File: src/rtl/muldiv_seq.sv
// Multi-cycle MULT/MULTU/DIV/DIVU sequencer for the EX stage: latency-modelled
// multiply, 32-step restoring divide, pipeline stall and one-cycle done pulse.
//
// state | meaning
// IDLE  | waiting for a mul/div request from EX
// MUL   | multiply in flight, counting down MUL_LAT cycles
// DIV   | restoring divide, one quotient bit per cycle
// DONE  | hi/lo hold a fresh result; done pulses, start ignored
module muldiv_seq #(
  parameter int MUL_LAT   = 2,
  parameter int DIV_ITERS = 32
) (
  input  logic        clk,
  input  logic        rst,
  input  logic        start,
  input  logic        op,
  input  logic        is_sign,
  input  logic [31:0] src_a,
  input  logic [31:0] src_b,
  input  logic        cancel,
  output logic        stall,
  output logic        busy,
  output logic        done,
  output logic [31:0] hi,
  output logic [31:0] lo
);

  typedef enum logic [1:0] {S_IDLE, S_MUL, S_DIV, S_DONE} state_t;

  localparam logic [5:0] CNT_MUL = 6'(MUL_LAT - 1);
  localparam logic [5:0] CNT_DIV = 6'(DIV_ITERS - 1);

  state_t      r_state, w_state_nxt;
  logic [5:0]  r_cnt;
  logic [31:0] r_op_a;   // multiplicand, or dividend magnitude shifting into quotient
  logic [31:0] r_op_b;   // multiplier, or divisor magnitude
  logic [31:0] r_rem;
  logic        r_sign;
  logic        r_sign_a;
  logic        r_sign_b;

  logic        w_neg_a, w_neg_b;
  logic [31:0] w_mag_a, w_mag_b;
  logic [32:0] w_shift, w_diff;
  logic        w_no_borrow;
  logic [31:0] w_rem_step, w_quo_step;
  logic [63:0] w_ext_a, w_ext_b, w_prod;

  assign w_neg_a = is_sign & src_a[31];
  assign w_neg_b = is_sign & src_b[31];
  assign w_mag_a = w_neg_a ? (~src_a + 32'd1) : src_a;
  assign w_mag_b = w_neg_b ? (~src_b + 32'd1) : src_b;

  assign w_shift     = {r_rem, r_op_a[31]};
  assign w_diff      = w_shift - {1'b0, r_op_b};
  assign w_no_borrow = ~w_diff[32];
  assign w_rem_step  = w_no_borrow ? w_diff[31:0] : w_shift[31:0];
  assign w_quo_step  = {r_op_a[30:0], w_no_borrow};

  // Low 64 bits of a sign-extended product are correct for both signednesses.
  assign w_ext_a = {{32{r_sign & r_op_a[31]}}, r_op_a};
  assign w_ext_b = {{32{r_sign & r_op_b[31]}}, r_op_b};
  assign w_prod  = w_ext_a * w_ext_b;

  always_ff @(posedge clk or negedge rst) begin
    if (!rst) r_state <= S_IDLE;
    else      r_state <= w_state_nxt;
  end

  always_comb begin
    w_state_nxt = r_state;
    stall       = 1'b0;
    busy        = 1'b0;
    done        = 1'b0;
    case (r_state)
      S_IDLE: begin
        if (start && !cancel) begin
          stall = 1'b1;
          if (!op)               w_state_nxt = S_MUL;
          else if (src_b == '0)  w_state_nxt = S_DONE;
          else                   w_state_nxt = S_DIV;
        end
      end
      S_MUL, S_DIV: begin
        stall = 1'b1;
        busy  = 1'b1;
        if (cancel)             w_state_nxt = S_IDLE;
        else if (r_cnt == '0)   w_state_nxt = S_DONE;
      end
      S_DONE: begin
        done        = 1'b1;
        w_state_nxt = S_IDLE;
      end
      default: w_state_nxt = S_IDLE;
    endcase
  end

  always_ff @(posedge clk or negedge rst) begin
    if (!rst) begin
      r_cnt    <= '0;
      r_op_a   <= '0;
      r_op_b   <= '0;
      r_rem    <= '0;
      r_sign   <= 1'b0;
      r_sign_a <= 1'b0;
      r_sign_b <= 1'b0;
      hi       <= '0;
      lo       <= '0;
    end else begin
      case (r_state)
        S_IDLE: begin
          if (start && !cancel) begin
            if (!op) begin
              r_op_a <= src_a;
              r_op_b <= src_b;
              r_sign <= is_sign;
              r_cnt  <= CNT_MUL;
            end else if (src_b != '0) begin
              r_op_a   <= w_mag_a;
              r_op_b   <= w_mag_b;
              r_rem    <= '0;
              r_sign_a <= w_neg_a;
              r_sign_b <= w_neg_b;
              r_cnt    <= CNT_DIV;
            end else begin
              hi <= src_a;
              lo <= '1;
            end
          end
        end
        S_MUL: begin
          if (r_cnt != '0)  r_cnt <= r_cnt - 6'd1;
          else if (!cancel) {hi, lo} <= w_prod;
        end
        S_DIV: begin
          r_rem  <= w_rem_step;
          r_op_a <= w_quo_step;
          if (r_cnt != '0) begin
            r_cnt <= r_cnt - 6'd1;
          end else if (!cancel) begin
            hi <= r_sign_a              ? (~w_rem_step + 32'd1) : w_rem_step;
            lo <= (r_sign_a ^ r_sign_b) ? (~w_quo_step + 32'd1) : w_quo_step;
          end
        end
        default: ;
      endcase
    end
  end

endmodule
File: config.mk
export PLATFORM = ihp-sg13g2
export DESIGN_NAME = muldiv_seq
export DESIGN_NICKNAME = d
export VERILOG_FILES = /design/src/rtl/muldiv_seq.sv
export SDC_FILE = /design/constraint.sdc
export NUM_CORES = 2
export LEC_CHECK = 0
export BUFFER_PORTS_ARGS = -buffer_cell sg13g2_buf_2
export CORE_MARGIN = 20
export CORE_UTILIZATION = 62
export DETAILED_ROUTE_END_ITERATION = 8
export PLACE_DENSITY = 0.9
export SYNTH_ARGS = -nofsm -noshare
export SYNTH_HDL_FRONTEND = slang
export SYNTH_SLANG_ARGS = --single-unit
File: constraint.sdc
create_clock -name clk -period 6.1 [get_ports clk]
set_input_delay 1.22 -clock clk [delete_from_list [all_inputs] [get_ports clk]]
set_output_delay 1.22 -clock clk [all_outputs]
set_load 0.01 [all_outputs]
==> flow_metrics.env <==
export IMPL_avgSynthCellArea_sq_um=11.0
export IMPL_ys_ff_latch=171
export IMPL_synth_ff_type="dfrbpq_1"
export IMPL_io_buffers=136
export IMPL_synth_seq_area_share=0.0685
export IMPL_ys_warn_count=1
export IMPL_drv_fanout=1
export IMPL_critPathKind="reg -> reg"
export IMPL_worst_pin_slew_ns=1.08
export IMPL_die_x_um=484
export IMPL_fillers=7655
export IMPL_clkSinkCount=171
export IMPL_ff2ff_setup_slack_ns=-1.29
export IMPL_drive_above_1_share=0.0877
export IMPL_synth_top_cell_by_area="xnor2_1"
export IMPL_synth_top_area_frac=0.222
export IMPL_hp_class="reg -> reg"
export IMPL_wl_per_cell_um=36.8
export IMPL_vias_per_cell=8.09
export IMPL_initial_utilization=0.629
export IMPL_antenna_left=0
export IMPL_fin_nets=12700
export IMPL_drc=173
export IMPL_required_ns=6.31
export IMPL_drt_wl_total_mm=465
export IMPL_io_pins=137
export IMPL_cp_common_cell="buf_1"
export IMPL_die_y_um=484
export IMPL_final_hold_viol_count=0
export IMPL_min_period_ns=7.39
export IMPL_rsz0062_at_grt="yes"
export IMPL_coreArea_sq_um=194000
export IMPL_pre_cts_slack_ns=-0.333
export IMPL_nWellTaps=0
export IMPL_grt_max_degree=17
export IMPL_rows=116
export IMPL_period_share=1.21
export IMPL_cap_violations=0
export IMPL_max_freq_mhz=135
export IMPL_max_slew_margin=0.567
export IMPL_finalSetupViolCount=29
export IMPL_vias=102000
export IMPL_finalClockSkew_ns=0.0737
export IMPL_synth_area_top_cells="xnor2_1 (22%), nand2_1 (11%), o21ai_1 (8.7%), dfrbpq_1 (6.9%), xor2_1 (6.7%)"
export IMPL_clock_latency_ns=0.39
export IMPL_slew_violations=0
export IMPL_cts_buffers=49
export IMPL_fin_hold_ws_ns=0.284
export IMPL_die_area_sq_um=234000
export IMPL_ys_types=38
export IMPL_h_tree_depth=5
export IMPL_status="finished with violations"
export IMPL_synth_common_cells="xnor2_1 (1871), nand2_1 (1870), o21ai_1 (1169)"
export IMPL_start_kind="register"
export IMPL_clkTransAtPathRegs_ns=0.03
export IMPL_root_buffer="buf_16"
export IMPL_gr_usage_all_layers=0.201
export IMPL_violations="DRC, fanout limit, setup timing"
export IMPL_post_route_worst_setup_slack_ns=-1.29
export IMPL_crit_fanout=8
export IMPL_drt_pass1_iterations=9
export IMPL_synth_most_common_cell="xnor2_1"
export IMPL_synthCells=11100
export IMPL_cp_arrival_ns=7.61
export IMPL_endpoint_kind="register"
export IMPL_grt_pass1_wl_mm=565
export IMPL_first_iter_violations=18500
export IMPL_overflow=0
export IMPL_cts_path_max_buffers=3
export IMPL_cts_tree="built"
export IMPL_synth_net_count=11100
export IMPL_cp_slowest_cell="xnor2_1"
export IMPL_cpPeakStageDelay_ns=0.31
export IMPL_gp_congestion=0.610
export IMPL_synthToLayoutAreaGrowth_pct=9.75
export IMPL_synth_area_sq_um=122000
export IMPL_antenna_found_initial=1
export IMPL_diodes=0
export IMPL_grt_pass1_vias=78100
export IMPL_dpl_hpwl_mm=284
-- area by class of cell --
cell class                 instances  area [sq um]  area share
multi-input combinational       9315         97800       0.729
inverter                         282          1540      0.0115
clock inverter                    11          59.9    0.000446
sequential                       171          8460      0.0630
clock buffer                      49          2220      0.0166
timing repair buffer            2787         24000       0.179
-- worst paths after layout --
kind | start | end | cells after the start
hold / removal | hi[5] | hi[5] | 2
hold reg to reg | hi[5] | hi[5] | 2
setup / recovery | r_op_b[18] | lo[27] | 62
max in group asynchronous | rst | lo[22] | 6
setup reg to reg | r_op_b[18] | lo[27] | 62
min in group asynchronous | rst | r_rem[9] | 1
-- cells by family after synthesis --
family | share of synthesized area
xor gates and xnor gates | 0.289
DFF | 0.0685
muxes | 0.00980
buffers and inverters | 0.138
and+or+nand+nor | 0.295
AOI/OAI and AO/OA | 0.199
-- worst max-delay path: cells and delay by family, from the launching register on --
kind	cells	cell delay (ns)
buf+inv	43	3.77
compound gates	5	0.83
flops	1	0.29
xor+xnor	7	1.34
simple gates	7	0.97
-- cell usage in the layout, fill, tap and decap left out, types with 89 or more instances in the layout --
master and instances:
o21ai_1 1169, buf_2 533, buf_8 124, xnor2_1 1871, xor2_1 566, a221oi_1 89, nor3_1 117, a22oi_1 247
nor2_1 770, and2_1 283, nand3_1 161, nor2b_1 165, nand2_1 1817, nand2b_1 223, or2_1 257, nand4_1 192
a21oi_1 612, a21o_1 256, inv_1 290, dfrbpq_1 127, buf_1 2046
-- timing repair --
item	in CTS	in global routing
setup buffers	98	432
pin swaps	116	435
gates cloned	0	0
hold buffers	0	0
gates resized for setup	88	421
setup endpoints to repair	20	84
-- state kept, by name (all words and copies together), names as in the netlist, 2 cells and up --
signal and cells:
hi 32, r_op_b 32, r_op_a 32, lo 32, r_rem 32, r_cnt 6
r_state 2
-- metal layers --
metal   up-vias  wire [um]  GRT usage
Metal1    39000          -          -
Metal2    43100     156000      0.459
Metal3    16000     148000      0.264
Metal4     3888     138000     0.0998
Metal5        -      23300    0.00755
-- per-stage QoR --
stage / TNS [ns] / utilization / area (sq um) / std cells
after floorplan: 0 / - / 122000 / 11100
after global placement: -0.915 / 0.645 / 126000 / 12000
after detailed placement: -3.18 / 0.645 / 126000 / 12000
after CTS: -0.0117 / 0.663 / 129000 / 12200
after global routing: -17.47 / 0.690 / 134000 / 12600
final: -17.86 / 0.690 / 134000 / 12600
Power is left out: the tool's default activity adds up to more than one toggle a clock period on the data nets, which glitch-free logic cannot reach.
